--- config.mk ---
export PLATFORM = ihp-sg13g2
export DESIGN_NAME = des_key_schedule
export DESIGN_NICKNAME = d
export VERILOG_FILES = /design/src/rtl/des_pkg.sv /design/src/rtl/des_pc1_permute.sv /design/src/rtl/des_key_schedule.sv
export SDC_FILE = /design/constraint.sdc
export NUM_CORES = 1
export LEC_CHECK = 0
export ABC_AREA = 1
export BUFFER_PORTS_ARGS = -buffer_cell sg13g2_buf_2
export CELL_PAD_IN_SITES_DETAIL_PLACEMENT = 1
export CELL_PAD_IN_SITES_GLOBAL_PLACEMENT = 1
export CORE_UTILIZATION = 45
export DETAILED_ROUTE_END_ITERATION = 8
export HOLD_SLACK_MARGIN = 0.1
export PLACE_DENSITY_LB_ADDON = 0.1
export SKIP_CTS_REPAIR_TIMING = 1
export SYNTH_ARGS = -nofsm -noshare
export SYNTH_HDL_FRONTEND = slang
export SYNTH_SLANG_ARGS = --single-unit
--- constraint.sdc ---
create_clock -name clk -period 1.5 [get_ports clk]
set_clock_uncertainty 0.1 [all_clocks]
set_input_delay 0.225 -clock clk [delete_from_list [all_inputs] [get_ports clk]]
set_output_delay 0.225 -clock clk [all_outputs]
set_load 0.02 [all_outputs]
--- src/rtl/des_pkg.sv ---
// des_pkg: DES key-schedule tables, types and C/D rotation helper.
package des_pkg;
  typedef logic [0:63] des_key_t;
  typedef logic [0:27] des_cd_t;
  typedef logic [0:47] des_subkey_t;
  typedef enum logic {IDLE, GEN} ks_state_t;
  // Table entries are 0-based bit indices (DES bit n -> n-1).
  localparam logic [5:0] PC1_TABLE [0:55] = '{
    6'd56, 6'd48, 6'd40, 6'd32, 6'd24, 6'd16, 6'd8,
    6'd0,  6'd57, 6'd49, 6'd41, 6'd33, 6'd25, 6'd17,
    6'd9,  6'd1,  6'd58, 6'd50, 6'd42, 6'd34, 6'd26,
    6'd18, 6'd10, 6'd2,  6'd59, 6'd51, 6'd43, 6'd35,
    6'd62, 6'd54, 6'd46, 6'd38, 6'd30, 6'd22, 6'd14,
    6'd6,  6'd61, 6'd53, 6'd45, 6'd37, 6'd29, 6'd21,
    6'd13, 6'd5,  6'd60, 6'd52, 6'd44, 6'd36, 6'd28,
    6'd20, 6'd12, 6'd4,  6'd27, 6'd19, 6'd11, 6'd3};
  localparam logic [5:0] PC2_TABLE [0:47] = '{
    6'd13, 6'd16, 6'd10, 6'd23, 6'd0,  6'd4,
    6'd2,  6'd27, 6'd14, 6'd5,  6'd20, 6'd9,
    6'd22, 6'd18, 6'd11, 6'd3,  6'd25, 6'd7,
    6'd15, 6'd6,  6'd26, 6'd19, 6'd12, 6'd1,
    6'd40, 6'd51, 6'd30, 6'd36, 6'd46, 6'd54,
    6'd29, 6'd39, 6'd50, 6'd44, 6'd32, 6'd47,
    6'd43, 6'd48, 6'd38, 6'd55, 6'd33, 6'd52,
    6'd45, 6'd41, 6'd49, 6'd35, 6'd28, 6'd31};
  localparam logic [1:0] SHIFT_SCHED [0:15] = '{
    2'd1, 2'd1, 2'd2, 2'd2, 2'd2, 2'd2, 2'd2, 2'd2,
    2'd1, 2'd2, 2'd2, 2'd2, 2'd2, 2'd2, 2'd2, 2'd1};
  function automatic des_cd_t rot_cd(input des_cd_t x, input logic [1:0] n, input logic right);
    return right ? (n == 2'd2 ? {x[26:27], x[0:25]} : n == 2'd1 ? {x[27], x[0:26]} : x)
                 : (n == 2'd2 ? {x[2:27], x[0:1]} : n == 2'd1 ? {x[1:27], x[0]} : x);
  endfunction
endpackage

--- src/rtl/des_pc1_permute.sv ---
// des_pc1_permute: combinational PC-1 selection, 64-bit key to 56-bit C||D.
module des_pc1_permute
  import des_pkg::*;
(
  input  des_key_t    key,
  output logic [0:55] cd
);
  always_comb
    for (int i = 0; i < 56; i++) cd[i] = key[PC1_TABLE[i]];
endmodule

--- src/rtl/des_key_schedule.sv ---
// des_key_schedule: sequential DES/3DES round-key generator with valid/ready handshakes.
// Optional DES_KEY_PARITY_CHECK_EN adds a registered odd-parity error flag on accepted keys.
module des_key_schedule
  import des_pkg::*;
#(
  parameter int NUM_KEYS = 3
) (
  input  logic                    clk,
  input  logic                    n_rst,
  input  logic                    key_valid,
  output logic                    key_ready,
  input  logic [0:64*NUM_KEYS-1]  key_in,
  input  logic                    mode,
  input  logic                    flush,
  output logic                    subkey_valid,
  input  logic                    subkey_ready,
  output des_subkey_t             subkey,
  output logic [3:0]              round_idx,
  output logic [1:0]              pass_idx,
  output logic                    last,
  output logic                    busy
`ifdef DES_KEY_PARITY_CHECK_EN
  ,
  output logic                    parity_err
`endif
);
  localparam logic [1:0] LAST_PASS = (NUM_KEYS == 1) ? 2'd0 : 2'd2;
  if (NUM_KEYS < 1 || NUM_KEYS > 3) begin : g_bad_num_keys
    $error("des_key_schedule: NUM_KEYS must be 1..3");
  end
  ks_state_t state_q, state_d;
  logic [0:64*NUM_KEYS-1] keys_q, keys_d;
  logic mode_q, mode_d;
  des_cd_t c_q, c_d, d_q, d_d;
  logic [3:0] round_q, round_d;
  logic [1:0] pass_q, pass_d, sh;
  des_key_t kin [0:2];
  des_key_t kreg [0:2];
  des_key_t pass_key;
  logic [0:55] pc1_cd, cd;
  logic gen, hs, accept, load_dec, cur_dec;
  // Logical K1..K3 map onto physical slots modulo NUM_KEYS (K3 = K1 when NUM_KEYS = 2).
  always_comb
    for (int i = 0; i < 3; i++) begin
      kin[i] = key_in[64*(i%NUM_KEYS) +: 64];
      kreg[i] = keys_q[64*(i%NUM_KEYS) +: 64];
    end
  assign gen = state_q == GEN;
  assign pass_key = gen ? kreg[pass_q == 2'd0 ? 2'd1 : (mode_q ? 2'd0 : 2'd2)] : kin[mode ? 2'd2 : 2'd0];
  assign load_dec = gen ? (pass_q == 2'd0 ? !mode_q : mode_q) : mode;
  assign cur_dec = mode_q ^ (pass_q == 2'd1);
  assign sh = cur_dec ? SHIFT_SCHED[4'd15 - round_q] : SHIFT_SCHED[round_q + 4'd1];
  assign hs = gen && subkey_ready;
  assign accept = !gen && key_valid && !flush;
  des_pc1_permute u_pc1 (.key(pass_key), .cd(pc1_cd));
  always_comb begin
    state_d = state_q;
    keys_d = keys_q;
    mode_d = mode_q;
    c_d = c_q;
    d_d = d_q;
    round_d = round_q;
    pass_d = pass_q;
    if (flush) begin
      state_d = IDLE;
      round_d = '0;
      pass_d = '0;
    end else if (accept || (hs && !last && round_q == 4'd15)) begin
      state_d = GEN;
      keys_d = accept ? key_in : keys_q;
      mode_d = accept ? mode : mode_q;
      pass_d = accept ? 2'd0 : pass_q + 2'd1;
      c_d = rot_cd(pc1_cd[0:27], load_dec ? 2'd0 : 2'd1, 1'b0);
      d_d = rot_cd(pc1_cd[28:55], load_dec ? 2'd0 : 2'd1, 1'b0);
      round_d = '0;
    end else if (hs && last) begin
      state_d = IDLE;
      round_d = '0;
      pass_d = '0;
    end else if (hs) begin
      c_d = rot_cd(c_q, sh, cur_dec);
      d_d = rot_cd(d_q, sh, cur_dec);
      round_d = round_q + 4'd1;
    end
  end
  always_ff @(posedge clk or negedge n_rst)
    if (!n_rst) begin
      state_q <= IDLE;
      keys_q <= '0;
      mode_q <= 1'b0;
      c_q <= '0;
      d_q <= '0;
      round_q <= '0;
      pass_q <= '0;
    end else begin
      state_q <= state_d;
      keys_q <= keys_d;
      mode_q <= mode_d;
      c_q <= c_d;
      d_q <= d_d;
      round_q <= round_d;
      pass_q <= pass_d;
    end
  assign cd = {c_q, d_q};
  always_comb
    for (int i = 0; i < 48; i++) subkey[i] = cd[PC2_TABLE[i]];
  assign key_ready = !gen;
  assign subkey_valid = gen;
  assign busy = gen;
  assign round_idx = round_q;
  assign pass_idx = pass_q;
  assign last = gen && round_q == 4'd15 && pass_q == LAST_PASS;
`ifdef DES_KEY_PARITY_CHECK_EN
  logic parity_err_q, parity_err_d;
  always_comb begin
    parity_err_d = flush ? 1'b0 : parity_err_q;
    if (accept) begin
      parity_err_d = 1'b0;
      for (int i = 0; i < 8*NUM_KEYS; i++) parity_err_d = parity_err_d | ~^key_in[8*i +: 8];
    end
  end
  always_ff @(posedge clk or negedge n_rst)
    if (!n_rst) parity_err_q <= 1'b0;
    else parity_err_q <= parity_err_d;
  assign parity_err = parity_err_q;
`endif
endmodule

==> results.txt, run 1 <==
----------------------------------------------------
[Outcome]
  Result of the run ... finished, violations left
  Violations in the final reports ... negative setup slack

[Final layout]
  Filler cell count ... 3671
  Final Net Count ... 2619
  Fraction of layout cells with a size suffix above 1 ... 25.1%
  Commonest cells after routing, fill and taps aside ... sg13g2_nand2_1 (353), sg13g2_nand3_1 (350), sg13g2_buf_2 (328)
  Post-synthesis to final-layout area growth ... 38.7%
  Commonest non-fill, non-tap cell in the layout ... sg13g2_nand2_1
  Antenna Diode Count ... 0
  Fin cells ... 2422
  Total non-filler cell area in the finished layout ... 35500 sq um

[CTS]
  Clock transition at the registers of the reported paths ... 0.03 ns
  Longest Clk Path Bufs ... 3
  Library cell used as clock root buffer ... sg13g2_buf_8
  CTS tree ... built
  H-tree levels ... 3
  Number of buffers created by CTS ... 38
  CTS Sinks ... 232
  Worst-skew pair later-pin latency ... 0.31 ns

[Floorplanning]
  Core region area ... 55700 sq um
  Initial Util ... 45.9%
  # rows ... 62
  IO Pins ... 256
  Overall die height ... 273 um
  Die Outline Area ... 74700 sq um
  Inserted tap cell count ... 0
  Chip Width ... 273 um

[Power]
  Worst vdd ir ... 17.5 mV
  Total power density per cell area ... 698 nW/um^2
  Cell leakage power ... 1310 nW
  Overall Power ... 24.8 mW

[Timing]
  Final setup TNS ... -1.15 ns
  Post-route worst setup slack ... -0.101 ns
  Period Utilization, post-route ... 107%
  Max Clock Freq ... 625 MHz
  Number of hold violations in the final report ... 0
  Slew Limit Fails ... 0
  Actual transition at the worst max-transition pin ... 0.271 ns
  Setup violations, final ... 32
  RSZ-0062 raised after global routing ... true
  Final min period ... 1.60 ns
  Max-slew headroom ... 89.2%
  Number of max-fanout violations in the final report ... 0

[Yosys]
  Share of the yosys chip area belonging to registers ... 44.5%
  FF+latch count, synth ... 232
  Number of warning messages in the yosys log ... 1
  Post-Synthesis Cell Area ... 25600 sq um
  Mean instance size in the synthesized netlist ... 14.3 sq um
  Main area contributors after synthesis ... sg13g2_dfrbpq_1 (44%), sg13g2_nand3_1 (12%), sg13g2_nand2_1 (11%)
  Number of instances in the synthesized netlist ... 1789
  Cell type with the largest total area after synthesis ... sg13g2_dfrbpq_1
  Area share of the largest cell type after synthesis ... 44.5%
  Number of distinct library cells after synthesis ... 24
  Synth Net Count ... 1987

[Routing]
  Total vias in the final route ... 15684
  Number of nets with antenna violations after detailed routing ... 0
  Length of the first detailed-routing pass in iterations ... 4
  Total detailed-routing wirelength ... 86900 um
  Number of design-rule violations left by the first detailed-router iteration ... 1117
  Routed length per instance ... 35.9 um
  DRC violations left ... 0
  Routed via count divided by cell count ... 6.48

[Worst setup path]
  Data required time at the worst endpoint ... 1.58 ns
  Crit Path Category ... reg -> reg
  Worst-path fanout max ... 8
  Kind of end point of the critical path ... register
  Crit path arrival time ... 1.68 ns
  Critical path launch point type ... register

[GRT]
  First-pass GRT wire length ... 109000 um
  Aggregate global-route resource usage ... 12.6%
  Total congestion overflow after global routing ... 0
  Number of global-route vias before repair ... 14785
  Antenna violations before repair ... 0
  Largest net degree at the start of global routing ... 9

[Place]
  Placer's final routability congestion estimate ... 0.544
  Count of input and output buffers ... 231
  Setup Slack @ Placement ... -0.280 ns
  HPWL after DPL ... 60600 um
  Number of cells in the design after placement ... 2187
  Total placed instance area ... 29600 sq um

[Flow run]
  Max Cap Viol ... 0

[Worst hold path]
  Worst hold path type ... in -> reg

----------------------------------------------------
-- kinds of logic after synthesis --
family / share of synthesized area, %
simple gates: 27.9
compound gates: 10.7
buf+inv: 8.86
flops: 44.5
mux: 7.95
xor+xnor: 0.114
-- Yosys cell counts --
cell type and number:
sg13g2_nand2_1 401, sg13g2_nand3_1 350, sg13g2_dfrbpq_1 232, sg13g2_a21oi_1 182, sg13g2_o21ai_1 117, sg13g2_mux2_1 112
sg13g2_nor2_1 104, sg13g2_buf_1 91, sg13g2_inv_1 67, sg13g2_buf_2 57, sg13g2_buf_4 24, sg13g2_nand2b_1 19
sg13g2_buf_8 14, sg13g2_inv_2 3, sg13g2_inv_4 2, sg13g2_nand2_2 2, sg13g2_nor2_2 2, sg13g2_nor2b_2 2
sg13g2_nor3_1 2, sg13g2_xnor2_1 2, sg13g2_a221oi_1 1, sg13g2_and3_1 1, sg13g2_nand2b_2 1, sg13g2_nor3_2 1
-- path summary, 6_finish.rpt --
check                                          to                     from  slack (ns)  cells after the start
hold / removal                   busy$_DFFE_PN0P_             subkey_ready        0.12                      4
max in group asynchronous  keys_q[46]$_DFFE_PN0P_                    n_rst        0.63                      4
setup / recovery              c_q[17]$_DFFE_PN0P_  pass_idx[1]$_DFFE_PN0P_       -0.10                     13
setup reg to reg              c_q[17]$_DFFE_PN0P_  pass_idx[1]$_DFFE_PN0P_       -0.10                     13
hold reg to reg            keys_q[27]$_DFFE_PN0P_   keys_q[27]$_DFFE_PN0P_        0.19                      2
min in group asynchronous  keys_q[67]$_DFFE_PN0P_                    n_rst        0.16                      1
-- state kept, by name, summed over array words and instances, names as in the netlist --
name,count
keys_q,168
pass_idx,2
c_q,28
d_q,28
round_idx,4
busy,1
mode_q,1
-- report_power, final --
part	switching [mW]	internal, mW
logic	4.21	3.71
registers	0.941	10.3
clock network	2.02	3.54
total	7.17	17.6
-- per-layer routing --
metal / wire length [um] / GRT usage [%] / vias up
Metal1: - / - / 7448
Metal2: 46300 / 29.9 / 7686
Metal3: 36600 / 21.3 / 544
Metal4: 4050 / 0.121 / 6
Metal5: 20 / 0 / -
-- worst max-delay path, stage by stage, from the launching register on --
cell,delay [ns]
sg13g2_dfrbpq_2,0.19
sg13g2_nor2_2,0.07
sg13g2_buf_8,0.10
sg13g2_buf_1,0.08
sg13g2_xnor2_1,0.08
sg13g2_nand2_1,0.07
sg13g2_nand2b_2,0.08
sg13g2_buf_1,0.11
sg13g2_buf_8,0.09
sg13g2_buf_8,0.07
sg13g2_nand3_1,0.09
sg13g2_nand3_1,0.13
sg13g2_nand3_1,0.16
sg13g2_nand2_1,0.05
-- cell type report --
class / instances / area (sq um) / share of cell area (%)
multi-input cells: 1299 / 12400 / 34.9
inverters: 72 / 439 / 1.24
clock buffers: 41 / 1660 / 4.69
flip-flops and latches: 232 / 11400 / 32.1
repair buffers: 778 / 9620 / 27.1
-- per-stage QoR --
| stage | util [%] | hold WS (ns) |
|---|---|---|
| after global routing | 63.7 | 0.104 |
| after CTS | 56.1 | -0.00757 |
| after global placement | 53.0 | 0.178 |
| final | 63.7 | 0.117 |
| after detailed placement | 53.1 | 0.182 |
| after floorplan | - | 0.168 |
Power figures use the tool's default switching activity.
==> inputs of run 2 (changes only) <==
Settings changed: ABC_AREA 1 to 0, CORE_ASPECT_RATIO from default to 1.5, CORE_UTILIZATION 45 to 47.
==> run 2 against run 1 <==
Effect of this change: the run still ends with negative setup slack unresolved; wire length increased by 8.7%; synthesized area increased by 7.8%; maximum frequency decreased by 3.4%; register-to-register slack got worse by 0.06 ns; cell count decreased by 7.9%; sequential cell count unchanged; synthesized cell count decreased by 10%; sequential power about the same; critical endpoint is now d_q[4]$_DFFE_PN0P_; largest power group unchanged.
==> results.txt, run 2 <==
----------------------------------------------------
[Outcome]
  Result of the run ... finished, violations left
  Violations in the final reports ... negative setup slack

[Timing]
  Number of max-fanout violations in the final report ... 0
  Max Clock Freq ... 603 MHz
  RSZ-0062 raised after global routing ... true
  Number of hold violations in the final report ... 0
  Slew Limit Fails ... 0
  Setup violations, final ... 39
  Actual transition at the worst max-transition pin ... 0.331 ns
  Final min period ... 1.66 ns
  Period Utilization, post-route ... 110%
  Max-slew headroom ... 86.8%
  Hold WS ... 0.146 ns
  Post-route worst setup slack ... -0.157 ns

[Routing]
  Routed length on Metal2 ... 50000 um
  Length of the first detailed-routing pass in iterations ... 5
  Total vias in the final route ... 15655
  Routed length per instance ... 42.4 um
  Routed wire length on Metal3 ... 36200 um
  DRC violations left ... 0
  Routed via count divided by cell count ... 7.02
  Metal4 WL ... 8230 um
  Total detailed-routing wirelength ... 94500 um
  Number of nets with antenna violations after detailed routing ... 0
  Number of design-rule violations left by the first detailed-router iteration ... 1236

[Final layout]
  Antenna Diode Count ... 0
  Final Net Count ... 2428
  Commonest non-fill, non-tap cell in the layout ... sg13g2_buf_2
  Commonest cells after routing, fill and taps aside ... sg13g2_buf_2 (323), sg13g2_mux2_1 (249), sg13g2_dfrbpq_1 (225)
  Fraction of layout cells with a size suffix above 1 ... 26.3%
  Top flop regs ... keys_q (168), c_q (28), d_q (28)
  Flip-flop count of the largest register after layout ... 168
  Top register by number of flip-flops ... keys_q
  Post-synthesis to final-layout area growth ... 34.9%
  Total non-filler cell area in the finished layout ... 37200 sq um
  Fin cells ... 2231

[Place]
  Number of cells in the design after placement ... 1973
  Count of input and output buffers ... 231
  Placer's final routability congestion estimate ... 0.544
  Setup Slack @ Placement ... -0.314 ns
  Total placed instance area ... 31000 sq um
  HPWL after DPL ... 66700 um

[Yosys]
  Area share of the largest cell type after synthesis ... 41.3%
  Synth cell count leaders ... sg13g2_mux2_1 (255), sg13g2_dfrbpq_1 (232), sg13g2_nand2_1 (175)
  Xor/xnor cell area share of the yosys netlist ... 0.316%
  Main combinational cell family by area after synthesis ... multiplexers
  Mean instance size in the synthesized netlist ... 17.2 sq um
  Compound-cell area share of the yosys netlist ... 12.1%
  Cell type with the largest total area after synthesis ... sg13g2_dfrbpq_1
  Number of warning messages in the yosys log ... 1
  Number of instances in the synthesized netlist ... 1606
  Number of distinct library cells after synthesis ... 39
  FF+latch count, synth ... 232
  Share of the yosys chip area belonging to registers ... 41.3%
  Mux cell area share after synthesis ... 20.5%
  Post-synth top flop ... sg13g2_dfrbpq_1
  Top-count cell post-synth ... sg13g2_mux2_1
  Main area contributors after synthesis ... sg13g2_dfrbpq_1 (41%), sg13g2_mux2_1 (17%), sg13g2_nand2_1 (4.6%)
  Post-Synthesis Cell Area ... 27600 sq um
  Area fraction in and, or, nand and nor cells after synthesis ... 15.5%
  Synth Net Count ... 1804

[Power]
  Total power density per cell area ... 614 nW/um^2
  Cell leakage power ... 1440 nW
  Overall Power ... 22.8 mW
  Worst vdd ir ... 13.0 mV

[Floorplanning]
  Die Outline Area ... 77100 sq um
  Initial Util ... 47.4%
  # rows ... 78
  Inserted tap cell count ... 0
  Chip Width ... 233 um
  IO Pins ... 256
  Overall die height ... 332 um
  Core region area ... 58200 sq um

[GRT]
  Total congestion overflow after global routing ... 0
  Number of global-route vias before repair ... 14363
  First-pass GRT wire length ... 117000 um
  Largest net degree at the start of global routing ... 9
  Antenna violations before repair ... 0
  Aggregate global-route resource usage ... 13.5%

[CTS]
  CTS Sinks ... 232
  CTS tree ... built
  H-tree levels ... 3
  Library cell used as clock root buffer ... sg13g2_buf_16
  Number of buffers created by CTS ... 38
  Longest Clk Path Bufs ... 3
  Clock transition at the registers of the reported paths ... 0.03 ns
  Worst-skew pair later-pin latency ... 0.26 ns

[Worst setup path]
  Crit Path Category ... reg -> reg
  Data required time at the worst endpoint ... 1.54 ns
  Worst-path fanout max ... 8
  Kind of end point of the critical path ... register
  Critical path launch point type ... register
  Cells on worst reg2reg path ... 11
  Crit path arrival time ... 1.70 ns

[Flow run]
  Max Cap Viol ... 0

[Worst hold path]
  Number of cells traversed by the worst hold path ... 3
  Worst hold path type ... in -> reg

----------------------------------------------------
-- run 2: changes by cell type in the layout (fill, tap and decap cells not counted), sizes merged, moves of 37 or more --
| cell | previous run | this run |
|---|---|---|
| a221oi | 1 | 49 |
| a22oi | 0 | 57 |
| nand2 | 403 | 177 |
| nand2b | 20 | 57 |
| buf | 650 | 701 |
| nand3 | 350 | 96 |
| a21oi | 182 | 70 |
| mux2 | 112 | 255 |
| nor2 | 106 | 62 |
| inv | 72 | 21 |
-- run 2: logic make-up (layout without fill, tap and decap cells) --
logic type / Yosys count / in the layout
simple gates: 500 / 500
compound gates: 321 / 321
mux: 282 / 282
buf+inv: 265 / 890
flops: 232 / 232
xor+xnor: 6 / 6
-- run 2: final timing paths --
path	from	slack (ns)	endpoint
max in group asynchronous	n_rst	0.55	keys_q[121]$_DFFE_PN0P_
worst min-delay path	flush	0.15	round_idx[1]$_DFFE_PN0P_
worst max register to register	pass_idx[0]$_DFFE_PN0P_	-0.16	d_q[4]$_DFFE_PN0P_
min in group asynchronous	n_rst	0.27	c_q[27]$_DFFE_PN0P_
worst min register to register	c_q[17]$_DFFE_PN0P_	0.21	c_q[17]$_DFFE_PN0P_
worst max-delay path	pass_idx[0]$_DFFE_PN0P_	-0.16	d_q[4]$_DFFE_PN0P_
-- run 2: routing by layer --
metal   vias up  part of all wire [%]  track usage (%)
Metal1     7123                     -                -
Metal2     7751                    53             35.0
Metal3      777                    38             19.7
Metal4        4                   8.7            0.985
Metal5        -                 0.025                0
-- run 2: layout make-up --
type	count	area [sq um]
fill	3553	21000
inverter	21	116
timing repair buffer	828	10300
multi-input combinational	1109	13600
sequential	232	11400
clock buffer	41	1860
-- run 2: critical path, cell delays in order, from the launching register on --
cell             delay [ns]
sg13g2_dfrbpq_2        0.20
sg13g2_buf_8           0.09
sg13g2_or2_2           0.17
sg13g2_buf_2           0.11
sg13g2_buf_8           0.09
sg13g2_buf_1           0.09
sg13g2_nand3_1         0.06
sg13g2_a21oi_1         0.11
sg13g2_a221oi_1        0.17
sg13g2_buf_2           0.16
sg13g2_o21ai_1         0.07
sg13g2_mux2_1          0.12
-- run 2: through the flow --
step	util, %	setup TNS (ns)
floorplan	-	0
global placement	53.3	-6.07
detailed placement	53.4	-10.36
CTS	56.6	-9.10
global route	63.9	-5.98
finish	63.9	-1.94
-- run 2: where the power goes --
group          total, mW  switching, mW  internal, mW
clock network       6.02           2.04          3.98
registers           11.2           1.15          10.1
logic               5.62           2.77          2.85
total               22.8           5.96          16.9
==> inputs of run 3 (changes only) <==
Settings changed: TNS_END_PERCENT from default to 30.
==> run 3 against run 2 <==
Effect of this change: the run still ends with negative setup slack unresolved; clock-buffer cell count did not move; clock power is essentially flat; first-iteration DRC count increased by 16%; cell count down 0.72%; critical path type unchanged.
==> results.txt, run 3 (synthesis gave the netlist of run 2 again) <==
----------------------------------------------------
[CTS]
  CTS Sinks ... 232
  Library cell used as clock root buffer ... sg13g2_buf_16
  Longest Clk Path Bufs ... 3
  Number of buffers created by CTS ... 38
  CTS tree ... built
  H-tree levels ... 3
  Clock transition at the registers of the reported paths ... 0.02 ns
  Worst-skew pair later-pin latency ... 0.26 ns

[Outcome]
  Violations in the final reports ... negative setup slack
  Result of the run ... finished, violations left

[Worst setup path]
  Data required time at the worst endpoint ... 1.54 ns
  Worst-path fanout max ... 6
  Kind of end point of the critical path ... register
  Worst reg2reg path endpoint ... d_q[10]$_DFFE_PN0P_
  Cell repeated most along the worst path ... sg13g2_o21ai_1
  R2r startpoint ... pass_idx[0]$_DFFE_PN0P_
  Minimum setup slack among reg-to-reg paths ... -0.13 ns
  Crit path from ... pass_idx[0]$_DFFE_PN0P_
  Cells on worst reg2reg path ... 11
  Crit path cell chain ... buf_8, or2_2, buf_4, buf_8, o21ai_1, o21ai_1, buf_2, buf_1, mux2_1, a22oi_1, o21ai_1
  Slowest Stage Delay on Critical Path ... 0.20 ns
  Crit path arrival time ... 1.67 ns
  Crit Path Category ... reg -> reg
  Timing endpoint of the critical path ... d_q[10]$_DFFE_PN0P_
  Critical path launch point type ... register
  Cell with the largest stage delay on the worst path ... sg13g2_dfrbpq_2

[Power]
  Clock network power share ... 26.5%
  Cell leakage power ... 1460 nW
  Total power density per cell area ... 618 nW/um^2
  Pint ... 16.8 mW
  Net Switching ... 5.91 mW
  Net switching share of the total power ... 26.0%
  Power share of the combinational group ... 24.3%
  Sequential fraction of design power ... 49.2%
  Overall Power ... 22.8 mW
  Worst vdd ir ... 11.5 mV

[Floorplanning]
  Core region area ... 58200 sq um
  Initial Util ... 47.4%
  # rows ... 78
  Chip Width ... 233 um
  Overall die height ... 332 um
  Inserted tap cell count ... 0
  IO Pins ... 256
  Die Outline Area ... 77100 sq um

[Timing]
  Number of max-fanout violations in the final report ... 0
  Hold WS ... 0.148 ns
  Final setup TNS ... -2.28 ns
  RSZ-0062 raised after global routing ... true
  Max Clock Freq ... 615 MHz
  Actual transition at the worst max-transition pin ... 0.342 ns
  Post-route worst setup slack ... -0.125 ns
  Setup violations, final ... 42
  Period Utilization, post-route ... 108%
  Slew Limit Fails ... 0
  Final min period ... 1.63 ns
  Max-slew headroom ... 86.4%
  Number of hold violations in the final report ... 0

[Routing]
  Routed via count divided by cell count ... 6.99
  Total detailed-routing wirelength ... 93300 um
  DRC violations left ... 0
  Total vias in the final route ... 15489
  Routed length per instance ... 42.1 um
  Number of design-rule violations left by the first detailed-router iteration ... 1434
  Length of the first detailed-routing pass in iterations ... 5
  Number of nets with antenna violations after detailed routing ... 0

[Final layout]
  Antenna Diode Count ... 0
  Final design utilization ... 63.3%
  Post-synthesis to final-layout area growth ... 33.6%
  Fin cells ... 2215
  Filler cell count ... 3584
  Flip-flop count of the largest register after layout ... 168
  Fraction of layout cells with a size suffix above 1 ... 25.2%
  Top flop regs ... keys_q (168), c_q (28), d_q (28)
  Area used by multi-input combinational logic ... 13500 sq um
  Commonest cells after routing, fill and taps aside ... sg13g2_buf_2 (314), sg13g2_mux2_1 (248), sg13g2_dfrbpq_1 (226)
  Commonest non-fill, non-tap cell in the layout ... sg13g2_buf_2
  Top register by number of flip-flops ... keys_q
  Final Net Count ... 2412
  Sequential Area ... 11400 sq um

[GRT]
  Total congestion overflow after global routing ... 0
  Largest net degree at the start of global routing ... 9
  Aggregate global-route resource usage ... 13.5%
  Number of global-route vias before repair ... 14363
  Antenna violations before repair ... 0
  First-pass GRT wire length ... 117000 um

[Flow run]
  Max Cap Viol ... 0

[Worst hold path]
  Worst hold path type ... in -> reg

[Place]
  Count of input and output buffers ... 231
  Number of cells in the design after placement ... 1973
  HPWL after DPL ... 66700 um
  Placer's final routability congestion estimate ... 0.544

----------------------------------------------------
-- run 3: final cells by class --
class / instances / area share (%)
clock buffer: 41 / 5.05
inverter: 21 / 0.315
multi-input combinational: 1109 / 36.7
sequential: 232 / 30.9
timing repair buffer: 812 / 27.1
-- run 3: power by group through the flow --
| stage | sequential, mW | combinational, mW | clock (mW) |
|---|---|---|---|
| after floorplan | 10.4 | 3.77 | 0 |
| after global placement | 11.1 | 4.79 | 0 |
| after detailed placement | 11.2 | 4.91 | 0 |
| after CTS | 11.1 | 4.95 | 5.96 |
| after global routing | 11.3 | 5.95 | 6.20 |
| final | 11.2 | 5.54 | 6.02 |
-- run 3: how the worst min path moves through the flow --
stage,from,endpoint,slack [ns],cells past startpoint
global placement,c_q[15]$_DFFE_PN0P_,c_q[15]$_DFFE_PN0P_,0.20,2
floorplan,keys_q[102]$_DFFE_PN0P_,keys_q[102]$_DFFE_PN0P_,0.18,2
CTS,key_in[102],keys_q[102]$_DFFE_PN0P_,-0.006,3
global route,flush,round_idx[1]$_DFFE_PN0P_,0.12,3
detailed placement,c_q[15]$_DFFE_PN0P_,c_q[15]$_DFFE_PN0P_,0.21,2
finish,flush,round_idx[1]$_DFFE_PN0P_,0.15,3
-- run 3: layer usage --
| layer | vias to the layer above | track usage, % | routed length, um |
|---|---|---|---|
| Metal1 | 7107 | - | - |
| Metal2 | 7630 | 35.0 | 49600 |
| Metal3 | 748 | 19.7 | 35900 |
| Metal4 | 4 | 0.985 | 7750 |
| Metal5 | - | 0 | 40 |
-- run 3: critical path: cells and delay by family, from the launching register on --
family	cells	cell delay (ns)
multiplexers	1	0.14
AND/OR/NAND/NOR	1	0.18
AO/OA/AOI/OAI	4	0.41
buffers and inverters	5	0.47
flip-flops	1	0.20
-- run 3: per-stage QoR --
| step | worst slack [ns] | instance area, sq um |
|---|---|---|
| 3_5_place_dp | -0.314 | 31000 |
| 5_1_grt | -0.197 | 36800 |
| 6_report | -0.125 | 36800 |
| 2_1_floorplan | 0.0486 | 27600 |
| 3_3_place_gp | -0.200 | 31000 |
| 4_1_cts | -0.271 | 32900 |
